### src/rtl/pattern_tx_if.sv
// rtl/pattern_tx_if.sv - request/stream signal bundle between a pattern source and pattern_tx
`timescale 1ns/1ps
interface pattern_tx_if #(
    parameter int PAT_WIDTH = 4,
    parameter int CNT_WIDTH = 4
) ();
    logic                 start;
    logic [PAT_WIDTH-1:0] pattern;
    logic [CNT_WIDTH-1:0] repeat_cnt;
    logic                 o;
    logic                 busy;
    logic                 done;

    modport master (
        output start, pattern, repeat_cnt,
        input  o, busy, done
    );

    modport slave (
        input  start, pattern, repeat_cnt,
        output o, busy, done
    );
endinterface

### src/rtl/pattern_tx.sv
// rtl/pattern_tx.sv - serial MSB-first pattern transmitter with repeat count and done pulse
`timescale 1ns/1ps
module pattern_tx #(
    parameter int PAT_WIDTH = 4,
    parameter int CNT_WIDTH = 4
) (
    input  logic        clk,
    input  logic        n_rst,
    pattern_tx_if.slave bus
);
    localparam int IDX_W = $clog2(PAT_WIDTH);
    localparam logic [IDX_W-1:0] LAST_IDX = IDX_W'(PAT_WIDTH - 1);

    typedef enum logic [1:0] {IDLE, SHIFT, DONE} state_t;

    state_t               state_q, state_d;
    logic [PAT_WIDTH-1:0] pat_q, pat_d;
    logic [CNT_WIDTH-1:0] rep_q, rep_d;
    logic [IDX_W-1:0]     idx_q, idx_d;
    logic                 o_q, o_d;
    logic                 busy_q, busy_d;
    logic                 done_q, done_d;

    // Next-state and next-output logic; outputs are computed here and registered below
    always_comb begin
        state_d = state_q;
        pat_d   = pat_q;
        rep_d   = rep_q;
        idx_d   = idx_q;
        o_d     = 1'b0;
        busy_d  = 1'b0;
        done_d  = 1'b0;
        case (state_q)
            IDLE: begin
                if (bus.start) begin
                    pat_d   = bus.pattern;
                    rep_d   = bus.repeat_cnt;
                    idx_d   = LAST_IDX;
                    o_d     = bus.pattern[PAT_WIDTH-1];
                    busy_d  = 1'b1;
                    state_d = SHIFT;
                end
            end
            SHIFT: begin
                if (idx_q == '0) begin
                    if (rep_q != '0) begin
                        // Wrap straight into the next repetition with no gap
                        rep_d  = rep_q - 1'b1;
                        idx_d  = LAST_IDX;
                        o_d    = pat_q[PAT_WIDTH-1];
                        busy_d = 1'b1;
                    end else begin
                        done_d  = 1'b1;
                        state_d = DONE;
                    end
                end else begin
                    idx_d  = idx_q - 1'b1;
                    o_d    = pat_q[idx_q - 1'b1];
                    busy_d = 1'b1;
                end
            end
            DONE: begin
                state_d = IDLE;
            end
            default: begin
                state_d = IDLE;
            end
        endcase
    end

    // State and output registers; reset abandons any transfer immediately
    always_ff @(posedge clk or negedge n_rst) begin
        if (!n_rst) begin
            state_q <= IDLE;
            pat_q   <= '0;
            rep_q   <= '0;
            idx_q   <= '0;
            o_q     <= 1'b0;
            busy_q  <= 1'b0;
            done_q  <= 1'b0;
        end else begin
            state_q <= state_d;
            pat_q   <= pat_d;
            rep_q   <= rep_d;
            idx_q   <= idx_d;
            o_q     <= o_d;
            busy_q  <= busy_d;
            done_q  <= done_d;
        end
    end

    assign bus.o    = o_q;
    assign bus.busy = busy_q;
    assign bus.done = done_q;
endmodule

### src/flat_wrapper.sv
// flat-port wrapper written by rule: the top's interface ports become plain ports
module pattern_tx_flat 
#(
    parameter int PAT_WIDTH = 4,
    parameter int CNT_WIDTH = 4
)
  (clk, n_rst, bus_start, bus_pattern, bus_repeat_cnt, bus_o, bus_busy, bus_done);
  pattern_tx_if #(.PAT_WIDTH(PAT_WIDTH), .CNT_WIDTH(CNT_WIDTH)) bus_i ();
  input  logic clk;
  input  logic n_rst;
  input wire logic [$bits(bus_i.start)-1:0] bus_start;
  input wire logic [$bits(bus_i.pattern)-1:0] bus_pattern;
  input wire logic [$bits(bus_i.repeat_cnt)-1:0] bus_repeat_cnt;
  output wire logic [$bits(bus_i.o)-1:0] bus_o;
  output wire logic [$bits(bus_i.busy)-1:0] bus_busy;
  output wire logic [$bits(bus_i.done)-1:0] bus_done;
  assign bus_i.start = bus_start;
  assign bus_i.pattern = bus_pattern;
  assign bus_i.repeat_cnt = bus_repeat_cnt;
  assign bus_o = bus_i.o;
  assign bus_busy = bus_i.busy;
  assign bus_done = bus_i.done;
  pattern_tx #(.PAT_WIDTH(PAT_WIDTH), .CNT_WIDTH(CNT_WIDTH)) u_core (.clk(clk), .n_rst(n_rst), .bus(bus_i));
endmodule
### config.mk
export PLATFORM = asap7
export DESIGN_NAME = pattern_tx_flat
export DESIGN_NICKNAME = d
export VERILOG_FILES = /design/src/rtl/pattern_tx_if.sv /design/src/rtl/pattern_tx.sv /design/src/flat_wrapper.sv
export SDC_FILE = /design/constraint.sdc
export NUM_CORES = 1
export LEC_CHECK = 0
export BUFFER_PORTS_ARGS = -buffer_cell BUFx4_ASAP7_75t_R
export CORE_MARGIN = 1
export CORE_UTILIZATION = 30
export CORNER = BC
export DETAILED_ROUTE_END_ITERATION = 8
export GPL_TIMING_DRIVEN = 0
export PLACE_DENSITY = 0.58
export SETUP_SLACK_MARGIN = 50.0
export SYNTH_ARGS = -nofsm -noshare
export SYNTH_HDL_FRONTEND = slang
export SYNTH_SLANG_ARGS = --single-unit
### constraint.sdc
# times in ps, capacitances in fF
create_clock -name clk -period 209 [get_ports clk]
set_input_delay 41.8 -clock clk [delete_from_list [all_inputs] [get_ports clk]]
set_output_delay 41.8 -clock clk [all_outputs]
set_load 5 [all_outputs]
Word-level counts from Yosys, hierarchy flattened
Cells that the tools add are included.
W data, S select, Z words.

word-level totals
  latch bits = 0
  bits of input ports = 11
  logic and storage cells = 49
  register bits = 15
  memory bits (read-only) = 0
  RAM bits = 0
  memories = 0

operators by class
  add/subtract/negate cells = 2
  divide/modulo/power cells = 0
  order comparisons = 1
  muxes and demuxes = 25
  equality and inequality tests = 6
  multipliers = 0
  reduce and logical (&&, ||, !) cells = 8
  bitwise operators = 0
  shift-type cells = 0

operator list
  operator               number
  $mux W2                6
  $mux W4                3
  $mux W1                10
  $pmux W2 S2            2
  $pmux W4 S2            1
  $reduce_and A3 Y1      2
  $logic_not A2 Y1       2
  $ne A2 B1 Y1 const B   2
  $ne A2 B2 Y1 const B   2
  $pmux W1 S2            2
  $reduce_and A4 Y1      1
  $reduce_bool A4 Y1     1
  $sub A4 B1 Y4 const B  1
  $lt A2 B3 Y1 const B   1
  $ne A3 B3 Y1 const B   1
  $bmux W1 S2            1
  $eq A2 B1 Y1 const B   1
  $reduce_and A2 Y1      1
  $reduce_bool A2 Y1     1
  $sub A2 B1 Y2 const B  1

Longest topological paths before layout
Gate-level depths: netlist (run 1).

  depth in word-level cells = 5
  mapped depth = 6
  depth with buffers taken out = 4

Least setup slack after synthesis (run 1)
Ideal clock, no wire load.

  path kind = register to register
  from = register u_core.state_q[1]
  to = register u_core.rep_q[1]
  data required time = 203.7 ps
  slack = 56.7 ps
  arrival = 147.0 ps
  period minus slack after synthesis = 152.3 ps
  cell stages (with the launch flop) = 7
  library setup time = 5.3 ps
  cells stage by stage = DFFASRHQNx1 > BUFx6f > AND3x1 > BUFx6f > AO31x2 > OAI21x1 > AO22x2

between the ends
  longest elaborated chain between the ends = 3
  elaborated cells on any way between the ends = 8
  classes of those cells = eq/ne: 4; mux: 1; reduce/logical: 3

ends and longest elaborated chain
  element                                                  RTL line          source
  start, declared                                          pattern_tx.sv:16  state_t state_q, state_d;
  start signal, assigned                                   pattern_tx.sv:82  state_q <= state_d;
  $eq A2 B1 Y1 / $logic_not A2 Y1 (equally long branches)  pattern_tx.sv:33  case (state_q)
  $ne A2 B1 Y1 (no line), or another cell as far along     -
  $reduce_and A4 Y1 (no line)                              -
  end signal, assigned                                     pattern_tx.sv:84  rep_q <= rep_d;
  end, declared                                            pattern_tx.sv:18  logic [CNT_WIDTH-1:0] rep_q, rep_d;

Several ways; a longest one is shown, not always the timed one.
A chain may end at the register's enable or synchronous reset.

Worst setup path after layout (run 1)
  from = register u_core.rep_q[0]
  to = register u_core.o_q, in the netlist u_core.bus.o

between the ends
  longest elaborated chain between the ends = 4

ends and longest elaborated chain
  element               RTL line          source
  $reduce_bool A4 Y1    pattern_tx.sv:46  if (rep_q != '0) begin
  $mux W1               pattern_tx.sv:46
  $mux W1               pattern_tx.sv:45  if (idx_q == '0) begin
  $pmux W1 S2           pattern_tx.sv:33
  via u_core.o_d        pattern_tx.sv:20  logic o_q, o_d;
  end signal, assigned  pattern_tx.sv:78  o_q <= 1'b0;
  end signal, assigned  pattern_tx.sv:86  o_q <= o_d;
  end, declared         pattern_tx.sv:20

The timed path passes the listed nets, and every way through them passes these cells.

==> impl_metrics.env, run 1 <==
export IMPL_pin_count=14
export IMPL_finalWeightedCongestion=0.457
export IMPL_hold_class="input pin to async pin"
export IMPL_m2Wirelength_um=77
export IMPL_grt_pass1_vias=823
export IMPL_nets=125
export IMPL_ys_flop_type="DFFASRHQNx1"
export IMPL_start_util=0.319
export IMPL_clock_latency_ps=32
export IMPL_cpPeakStageDelay_ps=51
export IMPL_track_usage=0.0410
export IMPL_fin_crit_sh=0.732
export IMPL_syn_area_um2=11.8
export IMPL_synth_distinct_cells=22
export IMPL_critPathLaunchType="flip-flop"
export IMPL_cts_tree="built"
export IMPL_dp_cells=150
export IMPL_syn_inst=79
export IMPL_coreArea_um2=36.9
export IMPL_setup_tns_ps=0
export IMPL_yosys_top_cells_area="DFFASRHQNx1 48%, AND3x1 5.2%, INVx1 4.8%"
export IMPL_overflow=0
export IMPL_final_layout_size_suffix_gt1_frac=0.389
export IMPL_insertedDiodeCount=0
export IMPL_fin_cells=157
export IMPL_power_density_nw_per_um2=38300
export IMPL_slew_violations=0
export IMPL_reg2reg_to="u_core.bus.o"
export IMPL_wl_per_cell_um=1.29
export IMPL_cp_num_buf_inv=0
export IMPL_cap_violations=0
export IMPL_grt_pass1_wl_um=343
export IMPL_status="complete, no violations"
export IMPL_cts_root_buf="BUFx2"
export IMPL_ctsHtreeMaxLevel=1
export IMPL_crit_family="simple AND/OR/NAND/NOR gates"
export IMPL_power_mw=0.600
export IMPL_cts_buffer_depth=2
export IMPL_m3_length_um=98
export IMPL_row_count=22
export IMPL_route_detailed_drc=0
export IMPL_cp_required_ps=228
export IMPL_grt_max_degree=16
export IMPL_ys_warn_count=1
export IMPL_m4_length_um=13
export IMPL_die_area_um2=68.3
export IMPL_die_w_um=8.26
export IMPL_firstDrtPassIters=2
export IMPL_ys_seq_elements=15
export IMPL_crit_chain="AND3x1 -> NAND2x1 -> AND3x1 -> AO221x2"
export IMPL_clock_skew_ps=2.24
export IMPL_synth_top_area_share=0.483
export IMPL_finalWirelength_um=203
export IMPL_timing_final_crit_period_ps=153
export IMPL_mostFrequentLayoutCells="15 x DFFASRHQNx1, 15 x TIEHIx1, 13 x BUFx4"
export IMPL_ir_drop_mv=7.11
export IMPL_viasPerCell=5.12
export IMPL_avgSynthCellArea_um2=0.149
export IMPL_fp_dieH_um=8.26
export IMPL_setup_viol=0
export IMPL_hpwlAfterDp_um=154
export IMPL_r2r_setup_slack_ps=56
export IMPL_reg2reg_depth=4
export IMPL_io_buffers=13
export IMPL_cts_made_buffers=3
export IMPL_leakagePower_nw=7.68
export IMPL_crit_arrival_ps=172
export IMPL_clk_pin_slew_ps=19
export IMPL_critPathSlowestCell="DFFASRHQNx1"
export IMPL_tightest_slew_ps=50.5
export IMPL_rsz0062_at_grt="no"
export IMPL_vias=804
export IMPL_criticalPathCategory="flip-flop to flip-flop"
export IMPL_yosysSeqAreaShare=0.483
export IMPL_syn2layout_area_growth_pct=33.2
export IMPL_path_common_cell="AND3x1"
export IMPL_async_flop_share=1.00
export IMPL_slew_headroom=0.842
export IMPL_drt_iter0_markers=10
export IMPL_end_kind="flip-flop"
export IMPL_max_freq_mhz=6530
export IMPL_ant_nets=0
export IMPL_clock_sinks=15
export IMPL_crit_path_max_fanout=4
export IMPL_yosysTopAreaCell="DFFASRHQNx1"
export IMPL_timing_final_hold_violations=0
export IMPL_timing_rr_start="u_core.rep_q[0]"
per-stage QoR:
step	utilization	hold WS, ps	worst slack (ps)	area, um2
finish	0.425	10.2	55.9	15.7
global route	0.425	10.5	51.5	15.7
CTS	0.420	10.1	48.3	15.5
detailed placement	0.406	47.5	45.5	15.0
global placement	0.406	47.9	48.1	15.0
floorplan	-	24.9	56.7	12.4
worst max-delay path by stage:
stage / depth (start not counted) / from / slack (ps) / end
2_1_floorplan: 6 / u_core.state_q[1] / 57 / u_core.rep_q[1]
3_3_place_gp: 6 / bus_start / 48 / u_core.rep_q[2]
3_5_place_dp: 4 / u_core.state_q[0] / 46 / u_core.rep_q[2]
4_1_cts: 4 / u_core.state_q[0] / 48 / u_core.bus.o
5_1_grt: 4 / u_core.rep_q[0] / 52 / u_core.bus.o
6_report: 4 / u_core.rep_q[0] / 56 / u_core.bus.o
where the power goes:
part	switching (mW)	leakage (nW)	internal (mW)
Combinational	0.156	5.77	0.172
Clock	0.0337	0.174	0.0255
Sequential	0.0397	1.73	0.173
Total	0.229	7.68	0.371
metal layers:
metal,GRT usage,share of wire
M7,0,0
M6,0,0
M5,0.0322,0.074
M4,0.00614,0.064
M3,0.0791,0.48
M2,0.0845,0.38
cells in the mapped netlist (all sizes together), types with 2 or more instances:
cell type,n
DFFASRHQN,15
NAND2,6
AND2,6
INV,13
AO22,4
OA22,2
BUF,2
OA211,2
OAI21,4
OA21,3
AND3,7
AO21,6
area by class of cell:
| cell class | count | area, um2 |
|---|---|---|
| multi-input cells | 48 | 5.23 |
| flip-flops and latches | 15 | 5.69 |
| tie cells | 15 | 0.656 |
| repair buffers | 16 | 1.65 |
| fillers | 196 | 21.2 |
| plain buffers | 2 | 0.292 |
| inverters | 13 | 0.583 |
| well taps | 44 | 1.28 |
| clock buffers | 4 | 0.292 |
registers in the layout, summed over array words and instances (netlist names):
| register | cells |
|---|---|
| u_core.idx_q | 2 |
| u_core.rep_q | 4 |
| u_core.state_q | 2 |
| u_core.bus.busy | 1 |
| u_core.pat_q | 4 |
| u_core.bus.o | 1 |
| u_core.bus.done | 1 |
worst reg2reg max path, stage delays in order (launching register included):
cell and delay, ps:
DFFASRHQNx1 51, AND3x1 23, NAND2x1 19, AND3x1 25
AO221x2 23
timing repair:
item                                    4_1_cts  5_1_grt
gates resized for setup                       1        1
endpoints found under the setup margin        5        5
setup buffers                                 1        2
hold buffers                                  0        0
logic make-up (layout without fill, tap and decap cells):
logic type / count (synthesis) / in the layout / share of synthesized area
AOI/OAI and AO/OA: 25 / 25 / 0.257
xor gates and xnor gates: 1 / 1 / 0.0136
buffers and inverters: 15 / 35 / 0.0731
DFF: 15 / 15 / 0.483
other: 1 / 15 / 0.00372
and+or+nand+nor: 22 / 22 / 0.170
(Power assumes the default switching activity.)
==> run 2, diff against run 1 <==
clock period = 150 ps   (was 209 ps; I/O delays follow)
==> run 2 against run 1 <==
Against the previous run:
- the run now ends with negative setup slack unresolved
- routed wire length grew 0.99%
- register-to-register slack lost 58 ps
- combinational power grew 66%
- utilization increased by 4.3 points
- sequential power increased by 40%
- sequential cell count unchanged
- non-clock buffer count rose by 11
- critical path depth increased by 2
- sequential share of layout area is 3.3 points lower
==> impl_metrics.env, run 2 (synthesized netlist as in run 1, its figures left out) <==
export IMPL_firstDrtPassIters=2
export IMPL_viasPerCell=4.85
export IMPL_cts_tree="built"
export IMPL_grt_pass1_vias=822
export IMPL_reg_top3="u_core.pat_q x4, u_core.rep_q x4"
export IMPL_tightest_slew_ps=40.8
export IMPL_timing_final_crit_period_ps=152
export IMPL_ir_drop_mv=10.4
export IMPL_overflow=0
export IMPL_m4_length_um=6
export IMPL_power_density_nw_per_um2=53600
export IMPL_fin_cells=168
export IMPL_fill_cells=194
export IMPL_crit_family="compound AO/OA/AOI/OAI gates"
export IMPL_reg2reg_depth=6
export IMPL_grt_max_degree=16
export IMPL_track_usage=0.0413
export IMPL_cts_buffer_depth=2
export IMPL_critPathLaunchType="flip-flop"
export IMPL_dp_cells=150
export IMPL_multi_input_area_um2=5.66
export IMPL_ctsHtreeMaxLevel=1
export IMPL_clk_pin_slew_ps=19
export IMPL_fin_area_um2=17.3
export IMPL_p_switching_mw=0.343
export IMPL_hpwlAfterDp_um=152
export IMPL_grt_pass1_wl_um=342
export IMPL_pwr_share_seq=0.322
export IMPL_end_kind="flip-flop"
export IMPL_die_area_um2=68.3
export IMPL_clock_skew_ps=2.19
export IMPL_vias=814
export IMPL_leakagePower_nw=9.58
export IMPL_syn2layout_area_growth_pct=46.7
export IMPL_violations="negative setup slack"
export IMPL_setup_slack_ps=-2.09
export IMPL_coreArea_um2=36.9
export IMPL_path_common_cell="BUFx6f"
export IMPL_rsz0062_at_grt="yes"
export IMPL_status="finished, violations left"
export IMPL_power_frac_clock=0.088
export IMPL_die_w_um=8.26
export IMPL_row_count=22
export IMPL_mostFrequentLayoutCells="15 x DFFASRHQNx1, 15 x TIEHIx1, 12 x INVx1"
export IMPL_final_util=0.468
export IMPL_clock_sinks=15
export IMPL_finalWirelength_um=205
export IMPL_slew_headroom=0.873
export IMPL_io_buffers=13
export IMPL_slew_violations=0
export IMPL_finalWeightedCongestion=0.457
export IMPL_wl_per_cell_um=1.22
export IMPL_timing_final_hold_violations=0
export IMPL_comb_power_share=0.590
export IMPL_place_worst_setup_slack_ps=-7.91
export IMPL_ant_nets=0
export IMPL_pin_count=14
export IMPL_top_layer="M5"
export IMPL_cts_root_buf="BUFx2"
export IMPL_cpPeakStageDelay_ps=44
export IMPL_cap_violations=0
export IMPL_p_int_mw=0.582
export IMPL_hold_class="input pin to async pin"
export IMPL_max_freq_mhz=6570
export IMPL_setup_viol=4
export IMPL_cp_required_ps=180
export IMPL_route_detailed_drc=0
export IMPL_crit_arrival_ps=182
export IMPL_fp_dieH_um=8.26
export IMPL_start_util=0.319
export IMPL_fin_crit_sh=1.01
export IMPL_clock_latency_ps=31
export IMPL_final_layout_size_suffix_gt1_frac=0.468
export IMPL_switching_share=0.371
export IMPL_cts_made_buffers=3
export IMPL_placed_cell_area_um2=15.2
export IMPL_m3_length_um=102
export IMPL_insertedDiodeCount=0
export IMPL_cp_num_buf_inv=2
export IMPL_criticalPathCategory="flip-flop to flip-flop"
export IMPL_crit_cells=6
export IMPL_crit_path_max_fanout=6
export IMPL_critPathSlowestCell="DFFASRHQNx1"
export IMPL_crit_chain="BUFx6f -> AND3x1 -> BUFx6f -> AO31x2 -> OAI21x1 -> AO22x2"
export IMPL_drt_iter0_markers=23
export IMPL_ff_latch_area_um2=5.69
export IMPL_m2Wirelength_um=79
export IMPL_nets=136
==> run 2: power groups by stage <==
stage | registers (mW) | logic, mW | clock network [mW]
global route | 0.302 | 0.569 | 0.0899
global placement | 0.308 | 0.445 | 0
CTS | 0.298 | 0.527 | 0.0852
detailed placement | 0.310 | 0.449 | 0
finish | 0.298 | 0.545 | 0.0817
floorplan | 0.303 | 0.391 | 0
==> run 2: worst paths after layout <==
| kind | start | endpoint | slack, ps |
|---|---|---|---|
| setup / recovery | u_core.state_q[1] | u_core.rep_q[3] | -2 |
| hold / removal | n_rst | u_core.pat_q[2] | 10 |
| setup reg to reg | u_core.state_q[1] | u_core.rep_q[3] | -2 |
| hold reg to reg | u_core.pat_q[2] | u_core.pat_q[2] | 49 |
| max in group asynchronous | n_rst | u_core.state_q[1] | 127 |
| min in group clk | bus_pattern[0] | u_core.pat_q[0] | 15 |
==> run 2: routing by layer <==
| layer | global-route usage | vias to the layer above |
|---|---|---|
| M2 | 0.0804 | 443 |
| M3 | 0.0810 | 19 |
| M4 | 0.00676 | 12 |
| M5 | 0.0354 | 0 |
| M6 | 0 | 0 |
| M7 | 0 | - |
| M1 | - | 340 |
==> run 2: metrics by stage <==
step                TNS [ps]  hold WS [ps]  power [mW]
global placement       -35.1          39.6       0.753
floorplan              -6.84          13.1       0.694
global route           -23.4          8.08       0.960
detailed placement     -36.6          39.5       0.759
finish                 -5.70          9.51       0.925
CTS                    -5.95          9.03       0.911
==> run 2: worst register-to-register path, stage by stage, from the launching register on <==
cell and delay [ps]:
DFFASRHQNx1 44, BUFx6f 15, AND3x1 20, BUFx6f 14
AO31x2 27, OAI21x1 11, AO22x2 19
==> run 2: area by class of cell <==
type                    instances  share of cell area
plain buffers                   2              0.0169
clock buffers                   4              0.0169
inverters                      13              0.0338
multi-input cells              48               0.328
flip-flops and latches         15               0.329
well taps                      44              0.0743
tie cells                      15              0.0380
repair buffers                 27               0.163
==> run 2: what timing repair did <==
item	in CTS	in global routing
setup buffers	10	3
hold endpoints to repair	15	0
hold buffers	1	0
pin swaps	3	3
gates cloned	0	0
gates resized for setup	8	2
setup endpoints to repair	18	18
==> run 3, diff against run 2 <==
CELL_PAD_IN_SITES_DETAIL_PLACEMENT = 2   (was unset)
CELL_PAD_IN_SITES_GLOBAL_PLACEMENT = 2   (was unset)
PLACE_DENSITY = 0.75   (was 0.58)
RECOVER_POWER = 25   (was unset)
==> run 3 against run 2 <==
Against the previous run:
- the flow still finishes with violations (negative setup slack)
- first-iteration DRC count is 70% lower
- sequential cell count stayed put
- die area stayed put
- largest cell class is now multi-input combinational cells
- via count is 2.3% higher
- clock power is 49% higher
- design area is 1.9% higher
- combinational power is 7.2% higher
==> impl_metrics.env, run 3 (synthesized netlist as in run 1, its figures left out) <==
export IMPL_status="finished, violations left"
export IMPL_violations="negative setup slack"
export IMPL_cts_root_buf="BUFx2"
export IMPL_fin_area_um2=17.6
export IMPL_pin_count=14
export IMPL_setup_viol=6
export IMPL_mostFrequentLayoutCells="15 x DFFASRHQNx1, 15 x TIEHIx1, 12 x INVx1"
export IMPL_wl_per_cell_um=1.47
export IMPL_io_buffers=13
export IMPL_clk_pin_slew_ps=21
export IMPL_slew_headroom=0.844
export IMPL_multi_input_area_um2=5.79
export IMPL_insertedDiodeCount=0
export IMPL_route_detailed_drc=0
export IMPL_clock_skew_ps=2.70
export IMPL_grt_pass1_wl_um=410
export IMPL_timing_final_crit_period_ps=154
export IMPL_nets=137
export IMPL_slew_violations=0
export IMPL_die_area_um2=68.3
export IMPL_row_count=22
export IMPL_fp_dieH_um=8.26
export IMPL_m4_usage=0.0154
export IMPL_setup_slack_ps=-4.15
export IMPL_placed_cell_area_um2=15.2
export IMPL_hpwlAfterDp_um=172
export IMPL_vias=833
export IMPL_cap_violations=0
export IMPL_m2Wirelength_um=98
export IMPL_hold_class="input pin to async pin"
export IMPL_cts_made_buffers=3
export IMPL_crit_path_max_fanout=6
export IMPL_ir_drop_mv=10.3
export IMPL_max_freq_mhz=6490
export IMPL_final_layout_size_suffix_gt1_frac=0.488
export IMPL_ctsHtreeMaxLevel=1
export IMPL_rsz0062_at_grt="yes"
export IMPL_reg_top3="u_core.pat_q x4, u_core.rep_q x4"
export IMPL_fill_cells=246
export IMPL_m3_length_um=131
export IMPL_ant_nets=0
export IMPL_track_usage=0.0485
export IMPL_finalWirelength_um=249
export IMPL_power_mw=1.00
export IMPL_drt_iter0_markers=7
export IMPL_cts_buffer_depth=2
export IMPL_end_kind="flip-flop"
export IMPL_fin_crit_sh=1.03
export IMPL_m4_length_um=10
export IMPL_clock_sinks=15
export IMPL_crit_arrival_ps=185
export IMPL_viasPerCell=4.93
export IMPL_tightest_slew_ps=49.9
export IMPL_grt_pass1_vias=886
export IMPL_syn2layout_area_growth_pct=49.4
export IMPL_finalWeightedCongestion=0.461
export IMPL_critPathLaunchType="flip-flop"
export IMPL_cts_tree="built"
export IMPL_criticalPathCategory="flip-flop to flip-flop"
export IMPL_firstDrtPassIters=2
export IMPL_grt_max_degree=16
export IMPL_clock_latency_ps=32
export IMPL_leakagePower_nw=9.77
export IMPL_overflow=0
export IMPL_ff_latch_area_um2=5.69
export IMPL_coreArea_um2=36.9
export IMPL_power_density_nw_per_um2=57100
export IMPL_timing_final_hold_violations=0
export IMPL_start_util=0.319
export IMPL_die_w_um=8.26
export IMPL_busiest_layer="M3"
export IMPL_cp_required_ps=181
export IMPL_use_m2=0.0987
export IMPL_grt_use_m3=0.105
-- run 3: cell count changes in the layout (fill, tap and decap cells not counted), sizes merged --
cell	delta
BUF	+1
-- run 3: report_power, final --
part | switching, mW | internal (mW)
clock network | 0.0499 | 0.0718
registers | 0.0581 | 0.241
logic | 0.258 | 0.326
total | 0.366 | 0.639
-- run 3: critical path, stage by stage (launching register included) --
cell,delay (ps)
DFFASRHQNx1,45
BUFx6f,15
AND3x1,20
BUFx6f,13
AO31x2,28
OAI21x1,11
AO22x2,20
-- run 3: path summary, 6_finish.rpt --
kind	cells after the start	slack [ps]	end	startpoint
max	6	-4	u_core.rep_q[3]	u_core.state_q[1]
min	2	12	u_core.idx_q[0]	n_rst
max reg2reg	6	-4	u_core.rep_q[3]	u_core.state_q[1]
min reg2reg	2	49	u_core.pat_q[2]	u_core.pat_q[2]
max in group asynchronous	2	126	u_core.bus.o	n_rst
min in group clk	2	14	u_core.rep_q[3]	bus_repeat_cnt[3]
-- run 3: metrics by stage --
step / setup WS, ps / hold slack, ps / cells / utilization / TNS [ps]
4_1_cts: -4.31 / 8.69 / 165 / 0.464 / -13.8
3_3_place_gp: -8.34 / 39.6 / 150 / 0.413 / -39.2
6_report: -4.15 / 11.9 / 169 / 0.477 / -16.8
3_5_place_dp: -11.0 / 39.3 / 150 / 0.413 / -47.3
5_1_grt: -9.32 / 11.8 / 169 / 0.477 / -44.7
2_1_floorplan: -2.07 / 13.1 / 93 / - / -6.84
-- run 3: metal layers --
| layer | vias to the layer above | part of all wire |
|---|---|---|
| M6 | 0 | 0 |
| M2 | 458 | 0.39 |
| M7 | - | 0 |
| M5 | 0 | 0.032 |
| M1 | 342 | - |
| M3 | 24 | 0.53 |
| M4 | 9 | 0.040 |
-- run 3: what timing repair did --
item,in CTS,in global routing
setup endpoints to repair,18,18
setup buffers,10,4
hold buffers,1,0
pin swaps,6,4
gates resized for setup,10,3
hold endpoints to repair,15,0
-- run 3: area by class of cell --
class | instances | share of cell area
inverters | 13 | 0.0332
repair buffers | 28 | 0.162
clock buffers | 4 | 0.0257
plain buffers | 2 | 0.0166
multi-input cells | 48 | 0.329
well taps | 44 | 0.0730
tie cells | 15 | 0.0373
flip-flops and latches | 15 | 0.323
